===== config.mk =====
export PLATFORM = asap7
export DESIGN_NAME = button_conditioner
export DESIGN_NICKNAME = d
export VERILOG_FILES = /design/src/rtl/btn_cond_pkg.sv /design/src/rtl/btn_sync.sv /design/src/rtl/button_conditioner.sv
export SDC_FILE = /design/constraint.sdc
export NUM_CORES = 1
export LEC_CHECK = 0
export BUFFER_PORTS_ARGS = -buffer_cell BUFx2_ASAP7_75t_R
export CELL_PAD_IN_SITES_DETAIL_PLACEMENT = 1
export CELL_PAD_IN_SITES_GLOBAL_PLACEMENT = 2
export CORE_MARGIN = 1
export CORE_UTILIZATION = 40
export CORNER = TC
export CTS_CLUSTER_DIAMETER = 25
export DETAILED_ROUTE_END_ITERATION = 7
export GPL_ROUTABILITY_DRIVEN = 0
export GPL_TIMING_DRIVEN = 1
export HOLD_SLACK_MARGIN = 5.0
export PLACE_DENSITY_LB_ADDON = 0.25
export SYNTH_ARGS = -nofsm -noshare
export SYNTH_HDL_FRONTEND = slang
export SYNTH_SLANG_ARGS = --single-unit

===== constraint.sdc =====
# times in ps, capacitances in fF
create_clock -name clk -period 420 [get_ports clk]
set_clock_uncertainty 15 [all_clocks]
set_input_delay 63 -clock clk [delete_from_list [all_inputs] [get_ports clk]]
set_output_delay 63 -clock clk [all_outputs]
set_load 10 [all_outputs]

===== src/rtl/btn_cond_pkg.sv =====
// Shared types and defaults for the pushbutton conditioner.
// Holds the debounce FSM states and the default parameter values.
package btn_cond_pkg;

  typedef enum logic [1:0] {
    IDLE_LOW   = 2'd0,
    CHECK_HIGH = 2'd1,
    IDLE_HIGH  = 2'd2,
    CHECK_LOW  = 2'd3
  } btn_state_t;

  localparam int DEF_DEBOUNCE_CYCLES = 1000000;
  localparam int DEF_SYNC_STAGES     = 2;
  localparam int DEF_COUNT_W         = 8;

  // A one-cycle debounce still needs a one-bit counter.
  function automatic int cnt_width(input int n);
    return (n > 1) ? $clog2(n) : 1;
  endfunction

endpackage


===== src/rtl/btn_sync.sv =====
// Flip-flop chain that brings the raw button into the clk domain.
// All stages clear on synchronous active-low reset.
module btn_sync #(
  parameter int SYNC_STAGES = 2
) (
  input  logic clk,
  input  logic reset,
  input  logic i_d,
  output logic o_q
);

  logic [SYNC_STAGES-1:0] r_sync;

  always_ff @(posedge clk) begin
    if (!reset) begin
      r_sync <= '0;
    end else begin
      r_sync <= {r_sync[SYNC_STAGES-2:0], i_d};
    end
  end

  assign o_q = r_sync[SYNC_STAGES-1];

endmodule


===== src/rtl/button_conditioner.sv =====
// Sync + debounce a pushbutton; one P1 pulse per accepted press.
// Define BTN_PRESS_COUNT_EN to add the press_count output.
module button_conditioner
  import btn_cond_pkg::*;
#(
  parameter int DEBOUNCE_CYCLES = DEF_DEBOUNCE_CYCLES,
  parameter int SYNC_STAGES     = DEF_SYNC_STAGES,
  parameter int COUNT_W         = DEF_COUNT_W
) (
  input  logic clk,
  input  logic reset,
  input  logic btn_in,
  output logic level,
  output logic P1
`ifdef BTN_PRESS_COUNT_EN
  ,
  output logic [COUNT_W-1:0] press_count
`endif
);

  localparam int CNT_W = cnt_width(DEBOUNCE_CYCLES);
  localparam logic [CNT_W-1:0] CNT_MAX =
    CNT_W'(DEBOUNCE_CYCLES - 1);

  logic             w_s;
  btn_state_t       r_state;
  btn_state_t       w_state_nxt;
  logic [CNT_W-1:0] r_cnt;
  logic [CNT_W-1:0] w_cnt_nxt;
  logic             r_level;
  logic             w_level_nxt;
  logic             r_p1;
  logic             w_p1_nxt;

  btn_sync #(
    .SYNC_STAGES(SYNC_STAGES)
  ) u_sync (
    .clk  (clk),
    .reset(reset),
    .i_d  (btn_in),
    .o_q  (w_s)
  );

  always_ff @(posedge clk) begin
    if (!reset) begin
      r_state <= IDLE_LOW;
      r_cnt   <= '0;
      r_level <= 1'b0;
      r_p1    <= 1'b0;
    end else begin
      r_state <= w_state_nxt;
      r_cnt   <= w_cnt_nxt;
      r_level <= w_level_nxt;
      r_p1    <= w_p1_nxt;
    end
  end

  // P1 defaults low so it can never outlive one cycle.
  always_comb begin
    w_state_nxt = r_state;
    w_cnt_nxt   = r_cnt;
    w_level_nxt = r_level;
    w_p1_nxt    = 1'b0;
    unique case (r_state)
      IDLE_LOW: begin
        if (w_s) begin
          w_state_nxt = CHECK_HIGH;
          w_cnt_nxt   = '0;
        end
      end
      CHECK_HIGH: begin
        if (!w_s) begin
          w_state_nxt = IDLE_LOW;
        end else if (r_cnt == CNT_MAX) begin
          w_state_nxt = IDLE_HIGH;
          w_level_nxt = 1'b1;
          w_p1_nxt    = 1'b1;
        end else begin
          w_cnt_nxt = r_cnt + 1'b1;
        end
      end
      IDLE_HIGH: begin
        if (!w_s) begin
          w_state_nxt = CHECK_LOW;
          w_cnt_nxt   = '0;
        end
      end
      CHECK_LOW: begin
        if (w_s) begin
          w_state_nxt = IDLE_HIGH;
        end else if (r_cnt == CNT_MAX) begin
          w_state_nxt = IDLE_LOW;
          w_level_nxt = 1'b0;
        end else begin
          w_cnt_nxt = r_cnt + 1'b1;
        end
      end
      default: begin
        w_state_nxt = IDLE_LOW;
        w_cnt_nxt   = '0;
      end
    endcase
  end

  assign level = r_level;
  assign P1    = r_p1;

`ifdef BTN_PRESS_COUNT_EN
  logic [COUNT_W-1:0] r_press_count;

  always_ff @(posedge clk) begin
    if (!reset) begin
      r_press_count <= '0;
    end else if (w_p1_nxt) begin
      r_press_count <= r_press_count + 1'b1;
    end
  end

  assign press_count = r_press_count;
`endif

endmodule


Word level (Yosys, flattened, before mapping). Index checks and enable logic that the tools add are counted. W data, S select, Z words.

Bits in registers: 26. Latch bits: 0. RAM bits: 0. Bits in read-only memories: 0. Input bits: 3. Output and inout port bits: 2. Word-level logic and storage cells: 43. Memories: 0.

$add $sub $neg: 1. Multipliers: 0. Div/mod/pow operators: 0. Order comparisons: 0. Eq/ne operators: 12. Shifts and indexed selects: 0. Muxes and demuxes: 19. Bitwise gates (word level): 0. Reductions and logical operators: 6.

Operators by type and width (count): $mux W20 (5); $pmux W20 S4 (1); $add A20 B1 Y20 const B (1); $eq A20 B20 Y1 const B (1); $mux W2 (6); $ne A2 B2 Y1 const B (4); $pmux W2 S4 (1); $reduce_and A4 Y1 (2); $mux W1 (5); $reduce_and A5 Y1 (1); $eq A2 B2 Y1 const B (2); $ne A2 B1 Y1 const B (2); $ne A3 B2 Y1 const B (1); $ne A3 B3 Y1 const B (1); $reduce_and A3 Y1 (1); $eq A2 B1 Y1 const B (1); $logic_not A2 Y1 (1); $pmux W1 S2 (1); $reduce_bool A2 Y1 (1).

Logic depth before layout (Yosys ltp). Gate-level depths: netlist of the first run.

Word-level depth: 4. Mapped depth: 8. Depth with buffers taken out: 6.

Cells and area by module. A second synthesis of the first run with hierarchy kept.

Cell total of the unflattened synthesis: 168. Area total of the unflattened synthesis: 20.776 µm².

Modules (own cells, without submodules): button_conditioner (times used 1, cells an instance 162, area an instance 19.800 µm², sequential area each 6.998 µm²); btn_sync (times used 1, cells an instance 6, area an instance 0.977 µm², sequential area each 0.583 µm²).

Worst setup path after synthesis of the first run. OpenSTA, ideal clock, no wires.

Path kind: flip-flop to flip-flop. Start point: register r_cnt[8]. End point: register r_cnt[19]. Library setup time: 21.2 ps. Arrival time: 303.5 ps. Data required time: 383.8 ps. Setup slack: 80.2 ps. Stages on the path, launching flop included: 7. Path buffers: 0. Period minus slack after synthesis: 339.8 ps. Cells stage by stage: DFFHQNx1 OR5x1 OR4x2 OR2x2 OR5x1 OR3x1 OAI21x1.

Cells in the longest elaborated chain, start to end: 4. Elaborated cells between the ends (all ways): 6. Classes of those cells: 1 x add/sub; 1 x eq/ne; 4 x mux.

Ends and longest elaborated chain: start: declaration (line button_conditioner.sv:28) `logic [CNT_W-1:0] r_cnt;`; start signal: assignment (line button_conditioner.sv:52) `r_cnt <= w_cnt_nxt;`; $add A20 B1 Y20 or $eq A20 B20 Y1 (tied branches); $mux W20 * (line button_conditioner.sv:74, button_conditioner.sv:91); $mux W20, on equally long branches (line button_conditioner.sv:89, button_conditioner.sv:72); $pmux W20 S4 * (line button_conditioner.sv:64) `unique case (r_state)`.

Mark *: on every way between the ends. The rest lies on a longest branch, timed or not. The select of a mux whose other input is x is not followed. A chain may end at the register's enable or synchronous reset.

Final worst setup path of the first run.
Start point: register r_cnt[7]. End point: register r_cnt[19].

Same word-level chain as after synthesis.

==> flow_metrics.env, run 1 <==
export IMPL_cts_buffer_depth=2
export IMPL_initial_core_util_pct=41.00
export IMPL_fin_crit_sh_pct=86.78
export IMPL_synth_comb_area_leader="simple AND/OR/NAND/NOR gates"
export IMPL_yosysWarnings=1
export IMPL_reg2reg_slack_ps=56
export IMPL_cts_tree="done"
export IMPL_slew_viol_final=0
export IMPL_hold_worst_slack_ps=21.74
export IMPL_crit_path_top_delay_cell="DFFHQNx1"
export IMPL_synth_xor_xnor_area_share_pct=0.7818
export IMPL_worst_slack_ps=55.52
export IMPL_dr_pass1_iters=3
export IMPL_cts_root_buf="BUFx2"
export IMPL_path_max_fanout=7
export IMPL_seq_area_um2=7.582
export IMPL_drive_gt1_share_pct=20.36
export IMPL_synth_distinct_cells=28
export IMPL_ant_nets=0
export IMPL_syn_to_final_growth_pct=7.179
export IMPL_dieArea_um2=83.92
export IMPL_maxSlewHeadroom_pct=69.03
export IMPL_place_ws_ps=62.50
export IMPL_outcome="complete, no violations"
export IMPL_die_w_um=9.161
export IMPL_worst_path_buf_inv=0
export IMPL_fill_cells=328
export IMPL_required_ps=443
export IMPL_finalSetupViolations=0
export IMPL_dpl_hpwl_um=288.9
export IMPL_htreeDepth=1
export IMPL_insertion_delay_ps=53
export IMPL_cap_violations=0
export IMPL_ir_worst_vdd_mv=0.9923
export IMPL_dp_cells=214
export IMPL_period_minus_slack_ps=364.5
export IMPL_cts_sinks=26
export IMPL_switchingPower_uw=27.23
export IMPL_clkPwrFrac_pct=30.8
export IMPL_routedWlPerCell_um=1.808
export IMPL_die_h_um=9.161
export IMPL_overflow=0
export IMPL_fin_cells=219
export IMPL_tightest_slew_ps=99.12
export IMPL_io_pins=5
export IMPL_cp_top_family="simple AND/OR/NAND/NOR gates"
export IMPL_syn_nets=169
export IMPL_viasPerCell=6.763
export IMPL_p_sw_share_pct=23.92
export IMPL_synthAdderAreaFrac_pct=0
export IMPL_drc=0
export IMPL_synth_compound_area_share_pct=20.40
export IMPL_cts_resized=0
export IMPL_coreArea_um2=50.04
export IMPL_path_common_cell="OR5x1"
export IMPL_portBuffers=4
export IMPL_p_comb_share_pct=5.0
export IMPL_cp_end_kind="flop"
export IMPL_ys_seq_area_share_pct=36.96
export IMPL_ys_flop_type="DFFHQNx1"
export IMPL_critPathKind="reg2reg"
export IMPL_first_iter_violations=28
export IMPL_cp_arrival_ps=387
export IMPL_syn_cell_area_um2=20.51
export IMPL_avgSynthCellArea_um2=0.1236
export IMPL_cpPeakStageDelay_ps=84
export IMPL_async_flop_share_pct=0
export IMPL_clock_fmax_ghz=2.744
export IMPL_grt_pass1_vias=1464
export IMPL_grt_max_degree=31
export IMPL_hold_path_class="in2reg"
export IMPL_multiInputGateArea_um2=11.10
export IMPL_antenna_cells=0
export IMPL_grt_pass1_wl_um=652
export IMPL_synthCells=166
export IMPL_yosys_area_share_simple_pct=32.91
export IMPL_ys_seq_elements=26
export IMPL_clk_pin_slew_ps=47
export IMPL_wirelength_um=396
export IMPL_layout_common_cells="26 x DFFHQNx1, 25 x INVx1, 12 x OR3x1"
export IMPL_hold_violations=0
export IMPL_final_nets=171
export IMPL_seqPwrFrac_pct=64.2
export IMPL_num_vias=1481
export IMPL_internal_power_uw=86.61
export IMPL_critPathLaunchType="flop"
export IMPL_rsz0062_at_grt="false"
export IMPL_cts_buffers=3
export IMPL_crit_chain="OR5x1 > OR4x2 > OR2x2 > OR5x1 > OR3x1 > OAI21x1"
export IMPL_p_leak_uw=0.01857
export IMPL_powerDensity_nw_per_um2=5179
export IMPL_track_usage_pct=5.976
export IMPL_tns_ps=0
export IMPL_row_count=26
export IMPL_final_common_cell="DFFHQNx1"
[cell families (layout without fill, tap and decap cells)]
family,count (synthesis),in the layout
compound gates,36,36
flops,26,26
simple gates,70,70
xor+xnor,1,1
buf+inv,33,34
[registers in the layout (all words and copies together) (netlist names)]
name           cells
level              1
u_sync.r_sync      2
P1                 1
r_state            2
r_cnt             20
[per-stage QoR]
stage / util (%) / power (uW) / instance area (um^2)
detailed placement: 43.12 / 82.14 / 21.58
floorplan: - / 81.86 / 20.51
finish: 43.94 / 113.9 / 21.99
global route: 43.94 / 116.7 / 21.99
global placement: 43.12 / 82.03 / 21.58
CTS: 43.79 / 114.1 / 21.91
[per-layer routing]
metal / routed length (um) / GRT usage, % / vias up / part of all wire [%]
M7: 0 / 0 / - / 0
M6: 0 / 0 / 0 / 0
M5: 6 / 1.351 / 0 / 1.5
M4: 15 / 1.389 / 7 / 3.8
M3: 196 / 12.36 / 40 / 49
M2: 177 / 13.62 / 834 / 45
M1: - / - / 600 / -
[synth_stat cells (all sizes together) (6+ instances only)]
library cell / instances / area [um^2]
DFFHQN: 26 / 7.582
INV: 25 / 1.094
OR3: 13 / 1.181
OR4: 10 / 1.050
AND3: 9 / 0.7873
NOR2: 9 / 0.7873
AND4: 8 / 0.8165
BUF: 8 / 0.7436
OAI21: 8 / 0.9331
AO22: 7 / 0.9185
OA21: 6 / 0.6124
OR2: 6 / 0.5249
[final timing paths]
path                                    endpoint  cells after the start  startpoint
worst max-delay path                   r_cnt[19]                      6    r_cnt[7]
worst min-delay path            u_sync.r_sync[0]                      3      btn_in
worst max register to register         r_cnt[19]                      6    r_cnt[7]
worst min register to register         r_cnt[19]                      1   r_cnt[19]
[worst register-to-register path, stage delays in order (launching register included)]
cell	delay (ps)
DFFHQNx1	84
OR5x1	59
OR4x2	61
OR2x2	33
OR5x1	53
OR3x1	35
OAI21x1	9
[timing repair]
item                      CTS  global route
hold endpoints to repair    0             1
hold buffers                0             1
setup buffers               0             0
[final cells by class]
type	count	area share, %
clock buffers	4	1.525
inverters	25	4.973
multi-input cells	107	50.46
flip-flops and latches	26	34.48
well taps	52	6.897
repair buffers	5	1.658
[power groups by stage]
stage	clock network [uW]	logic, uW	registers, uW
6_report	35.0	5.70	73.1
3_5_place_dp	0	5.59	76.5
5_1_grt	37.5	6.06	73.1
4_1_cts	35.4	5.60	73.1
2_1_floorplan	0	5.37	76.5
3_3_place_gp	0	5.50	76.5
Note: power is estimated with default switching activity, not from simulation.
==> inputs of run 2 (changes only) <==
==> constraint.sdc (replaced) <==
# times in ps, capacitances in fF
create_clock -name clk -period 390 [get_ports clk]
set_clock_uncertainty 15 [all_clocks]
set_input_delay 58.5 -clock clk [delete_from_list [all_inputs] [get_ports clk]]
set_output_delay 58.5 -clock clk [all_outputs]
set_load 10 [all_outputs]
==> run 2 against run 1 <==
Sequential share of layout area is 0.67 points lower; combinational power is 14% higher; global-route usage is 0.13 points lower.
==> flow_metrics.env, run 2 (synthesis gave the netlist of run 1 again) <==
export IMPL_outcome="complete, no violations"
export IMPL_finalSetupViolations=0
export IMPL_clock_fmax_ghz=2.809
export IMPL_die_w_um=9.161
export IMPL_rsz0062_at_grt="false"
export IMPL_io_pins=5
export IMPL_total_power_uw=122.1
export IMPL_path_max_fanout=8
export IMPL_dieArea_um2=83.92
export IMPL_cts_resized=0
export IMPL_finalInstanceArea_um2=22.42
export IMPL_final_nets=176
export IMPL_die_h_um=9.161
export IMPL_htreeDepth=1
export IMPL_fin_crit_sh_pct=91.29
export IMPL_first_iter_violations=52
export IMPL_period_minus_slack_ps=356.0
export IMPL_cp_end_kind="flop"
export IMPL_insertion_delay_ps=51
export IMPL_initial_core_util_pct=41.00
export IMPL_postCtsSetupBuffers=0
export IMPL_grt_pass1_vias=1388
export IMPL_cts_buffer_depth=2
export IMPL_clk_pin_slew_ps=45
export IMPL_cts_tree="done"
export IMPL_cts_sinks=26
export IMPL_cap_violations=0
export IMPL_coreArea_um2=50.04
export IMPL_ant_nets=0
export IMPL_cp_arrival_ps=379
export IMPL_row_count=26
export IMPL_cts_buffers=3
export IMPL_tns_ps=0
export IMPL_dpl_cell_area_um2=22.02
export IMPL_ir_worst_vdd_mv=1.148
export IMPL_drc=0
export IMPL_p_leak_uw=0.01951
export IMPL_tightest_slew_ps=89.81
export IMPL_antenna_cells=0
export IMPL_fill_cells=333
export IMPL_wirelength_um=391
export IMPL_viasPerCell=6.839
export IMPL_required_ps=413
export IMPL_dpl_hpwl_um=277.9
export IMPL_overflow=0
export IMPL_powerDensity_nw_per_um2=5445
export IMPL_track_usage_pct=5.849
export IMPL_reg_top3="r_cnt x20, r_state x2, u_sync.r_sync x2"
export IMPL_routedWlPerCell_um=1.746
export IMPL_final_common_cell="DFFHQNx1"
export IMPL_hold_path_class="in2reg"
export IMPL_syn_to_final_growth_pct=9.311
export IMPL_layout_common_cells="26 x DFFHQNx1, 25 x INVx1, 12 x OR3x1"
export IMPL_maxSlewHeadroom_pct=71.93
export IMPL_slew_viol_final=0
export IMPL_hold_violations=0
export IMPL_num_vias=1532
export IMPL_largest_register_ffs=20
export IMPL_grt_pass1_wl_um=645
export IMPL_dr_pass1_iters=3
export IMPL_grt_max_degree=30
export IMPL_cts_root_buf="BUFx2"
export IMPL_critPathLaunchType="flop"
export IMPL_regMostFlops="r_cnt"
export IMPL_drive_gt1_share_pct=22.67
export IMPL_critPathKind="reg2reg"
export IMPL_portBuffers=4
## run 2: cell count changes in the layout (fill, tap and decap cells not counted), sizes merged
cell  previous run  this run
BUF              9        14
## run 2: path summary, 6_finish.rpt
| kind | from | to | slack (ps) | cells after the start |
|---|---|---|---|---|
| hold / removal | btn_in | u_sync.r_sync[0] | 19 | 3 |
| hold reg to reg | u_sync.r_sync[0] | u_sync.r_sync[1] | 34 | 1 |
| setup / recovery | r_cnt[0] | r_cnt[19] | 34 | 6 |
| setup reg to reg | r_cnt[0] | r_cnt[19] | 34 | 6 |
## run 2: layout make-up
| cell class | instances | area [um^2] | share of cell area [%] |
|---|---|---|---|
| multi-input combinational | 107 | 11.10 | 49.48 |
| sequential | 26 | 7.582 | 33.81 |
| tap | 52 | 1.516 | 6.762 |
| inverter | 25 | 1.094 | 4.876 |
| timing repair buffer | 10 | 0.8019 | 3.576 |
| clock buffer | 4 | 0.3353 | 1.495 |
## run 2: timing repair
item / in CTS / in global routing
hold buffers: 1 / 0
hold endpoints to repair: 1 / 0
endpoints found under the setup margin: 0 / 0
## run 2: where the power goes
part / switching (uW) / total (uW) / leakage, uW / internal, uW
combinational: 4.05 / 6.47 / 0.0135 / 2.40
clock: 24.2 / 36.9 / 0.000341 / 12.7
sequential: 0.330 / 78.7 / 0.00570 / 78.4
total: 28.6 / 122 / 0.0195 / 93.5
## run 2: per-layer routing
metal	vias up	wire length, um	share of wire (%)	GRT usage [%]
M2	880	173	44	14.01
M3	35	195	50	11.37
M1	610	-	-	-
M7	-	0	0	0
M6	0	0	0	0
M4	7	16	4.1	1.245
M5	0	6	1.5	1.652
## run 2: metrics by stage
| stage | hold slack (ps) | util, % | cells | worst slack, ps |
|---|---|---|---|---|
| floorplan | 33.78 | - | 166 | 50.23 |
| global placement | 34.00 | 44.00 | 219 | 42.18 |
| detailed placement | 34.85 | 44.00 | 219 | 40.62 |
| CTS | 17.24 | 44.81 | 224 | 33.37 |
| global route | 14.38 | 44.81 | 224 | 25.36 |
| finish | 19.36 | 44.81 | 224 | 33.96 |
## run 2: critical path, cell delays in order, from the launching register on
cell      delay, ps
DFFHQNx1         74
OR4x2            61
OR4x2            61
OR2x2            32
OR5x1            53
OR3x1            35
OAI21x1           9
==> inputs of run 3 (changes only) <==
--- a/config.mk
+++ b/config.mk
@@ -9,7 +9,7 @@
 export CELL_PAD_IN_SITES_DETAIL_PLACEMENT = 1
 export CELL_PAD_IN_SITES_GLOBAL_PLACEMENT = 2
 export CORE_MARGIN = 1
-export CORE_UTILIZATION = 40
+export CORE_UTILIZATION = 30
 export CORNER = TC
 export CTS_CLUSTER_DIAMETER = 25
 export DETAILED_ROUTE_END_ITERATION = 7
@@ -17,6 +17,7 @@
 export GPL_TIMING_DRIVEN = 1
 export HOLD_SLACK_MARGIN = 5.0
 export PLACE_DENSITY_LB_ADDON = 0.25
+export SKIP_LAST_GASP = 1
 export SYNTH_ARGS = -nofsm -noshare
 export SYNTH_HDL_FRONTEND = slang
 export SYNTH_SLANG_ARGS = --single-unit
==> run 3 against run 2 <==
Design area rose by 0.85%; core utilization fell by 11 points; sequential share of layout area fell by 0.28 points; fmax fell by 0.41%; first-iteration DRC count fell by 31%; critical path type unchanged; critical endpoint unchanged.
==> flow_metrics.env, run 3 (synthesis gave the netlist of run 1 again) <==
export IMPL_critPathKind="reg2reg"
export IMPL_drt_m2_wl_um=180
export IMPL_regMostFlops="r_cnt"
export IMPL_cp_top_family="simple AND/OR/NAND/NOR gates"
export IMPL_dr_pass1_iters=3
export IMPL_cts_tree="done"
export IMPL_hold_worst_slack_ps=14.66
export IMPL_cts_sinks=26
export IMPL_htreeDepth=1
export IMPL_maxSlewHeadroom_pct=71.32
export IMPL_total_power_uw=120.7
export IMPL_ir_worst_vdd_mv=1.244
export IMPL_reg2reg_to="r_cnt[19]"
export IMPL_worst_slack_ps=32.49
export IMPL_coreArea_um2=66.48
export IMPL_worst_r2r_cell_count=6
export IMPL_crit_path_top_delay_cell="DFFHQNx1"
export IMPL_cp_end_kind="flop"
export IMPL_tns_ps=0
export IMPL_cts_buffer_depth=2
export IMPL_io_pins=5
export IMPL_drive_gt1_share_pct=22.67
export IMPL_whs_path_depth=3
export IMPL_grt_pass1_wl_um=695
export IMPL_reg_top3="r_cnt x20, r_state x2, u_sync.r_sync x2"
export IMPL_p_leak_uw=0.01945
export IMPL_row_count=30
export IMPL_layout_common_cells="26 x DFFHQNx1, 25 x INVx1, 12 x OR3x1"
export IMPL_critPathLaunchType="flop"
export IMPL_largest_register_ffs=20
export IMPL_path_max_fanout=8
export IMPL_cap_violations=0
export IMPL_crit_chain="OR4x2 > OR4x2 > OR2x2 > OR5x1 > OR3x1 > OAI21x1"
export IMPL_cts_buffers=3
export IMPL_path_common_cell="OR4x2"
export IMPL_place_ws_ps=37.62
export IMPL_grt_max_degree=30
export IMPL_setup_worst_path_start="r_cnt[0]"
export IMPL_period_minus_slack_ps=357.5
export IMPL_drc=0
export IMPL_antenna_cells=0
export IMPL_clock_fmax_ghz=2.797
export IMPL_wirelength_um=422
export IMPL_r2r_start="r_cnt[0]"
export IMPL_viasPerCell=6.302
export IMPL_ctsHoldBuffers=1
export IMPL_hold_violations=0
export IMPL_rsz0062_at_grt="false"
export IMPL_first_iter_violations=36
export IMPL_final_common_cell="DFFHQNx1"
export IMPL_clk_pin_slew_ps=51
export IMPL_postCtsSetupBuffers=0
export IMPL_final_nets=176
export IMPL_finalInstanceArea_um2=22.61
export IMPL_wl_m4_um=14
export IMPL_hold_path_class="in2reg"
export IMPL_portBuffers=4
export IMPL_worst_path_buf_inv=0
export IMPL_cts_root_buf="BUFx2"
export IMPL_slew_viol_final=0
export IMPL_routed_wl_m3_um=221
export IMPL_grt_pass1_vias=1467
export IMPL_die_h_um=10.27
export IMPL_cts_resized=0
export IMPL_dieArea_um2=105.5
export IMPL_overflow=0
export IMPL_track_usage_pct=5.046
export IMPL_cp_arrival_ps=382
export IMPL_fin_crit_sh_pct=91.67
export IMPL_tightest_slew_ps=91.79
export IMPL_initial_core_util_pct=30.86
export IMPL_routedWlPerCell_um=1.819
export IMPL_powerDensity_nw_per_um2=5339
export IMPL_fill_cells=384
export IMPL_min_delay_start="btn_in"
export IMPL_die_w_um=10.27
export IMPL_ant_nets=0
export IMPL_reg2reg_slack_ps=32
export IMPL_insertion_delay_ps=54
export IMPL_dpl_cell_area_um2=22.25
export IMPL_num_vias=1462
export IMPL_cpPeakStageDelay_ps=75
export IMPL_syn_to_final_growth_pct=10.23
export IMPL_required_ps=414
export IMPL_outcome="complete, no violations"
export IMPL_dpl_hpwl_um=310
export IMPL_hold_end="u_sync.r_sync[0]"
export IMPL_finalSetupViolations=0
[run 3: cell count changes in the layout (fill, tap and decap cells not counted), sizes merged]
cell | before | now
INV | 25 | 26
BUF | 14 | 13
[run 3: per-layer routing]
layer | up-vias | track usage, % | share of wire, %
M1 | 610 | - | -
M2 | 818 | 10.75 | 43
M3 | 28 | 11.21 | 52
M4 | 6 | 1.347 | 3.3
M5 | 0 | 0.8567 | 1.2
M6 | 0 | 0 | 0
M7 | - | 0 | 0
[run 3: through the flow]
stage,std cells,util [%]
floorplan,166,-
global route,232,34.01
finish,232,34.01
global placement,227,33.46
CTS,232,34.01
detailed placement,227,33.46
[run 3: final cells by class]
| cell class | count | area [um^2] | share of cell area (%) |
|---|---|---|---|
| clock buffer | 3 | 0.2187 | 0.9671 |
| clock inverter | 1 | 0.07290 | 0.3224 |
| timing repair buffer | 10 | 0.8019 | 3.546 |
| sequential | 26 | 7.582 | 33.53 |
| multi-input combinational | 107 | 11.10 | 49.07 |
| inverter | 25 | 1.094 | 4.836 |
| tap | 60 | 1.750 | 7.737 |
[run 3: worst reg2reg max path, stage by stage (launching register included)]
cell,delay [ps]
DFFHQNx1,75
OR4x2,62
OR4x2,62
OR2x2,33
OR5x1,54
OR3x1,35
OAI21x1,9
[run 3: where the power goes]
part	switching [uW]	internal, uW	total (uW)
clock network	26.4	9.17	35.6
registers	0.327	78.4	78.7
logic	3.97	2.40	6.39
[run 3: worst max-delay path by stage]
stage	to	slack [ps]	depth (start not counted)
2_1_floorplan	r_cnt[19]	50	6
3_3_place_gp	r_cnt[19]	39	6
3_5_place_dp	r_cnt[19]	38	6
4_1_cts	r_cnt[19]	32	6
5_1_grt	r_cnt[19]	23	6
6_report	r_cnt[19]	32	6
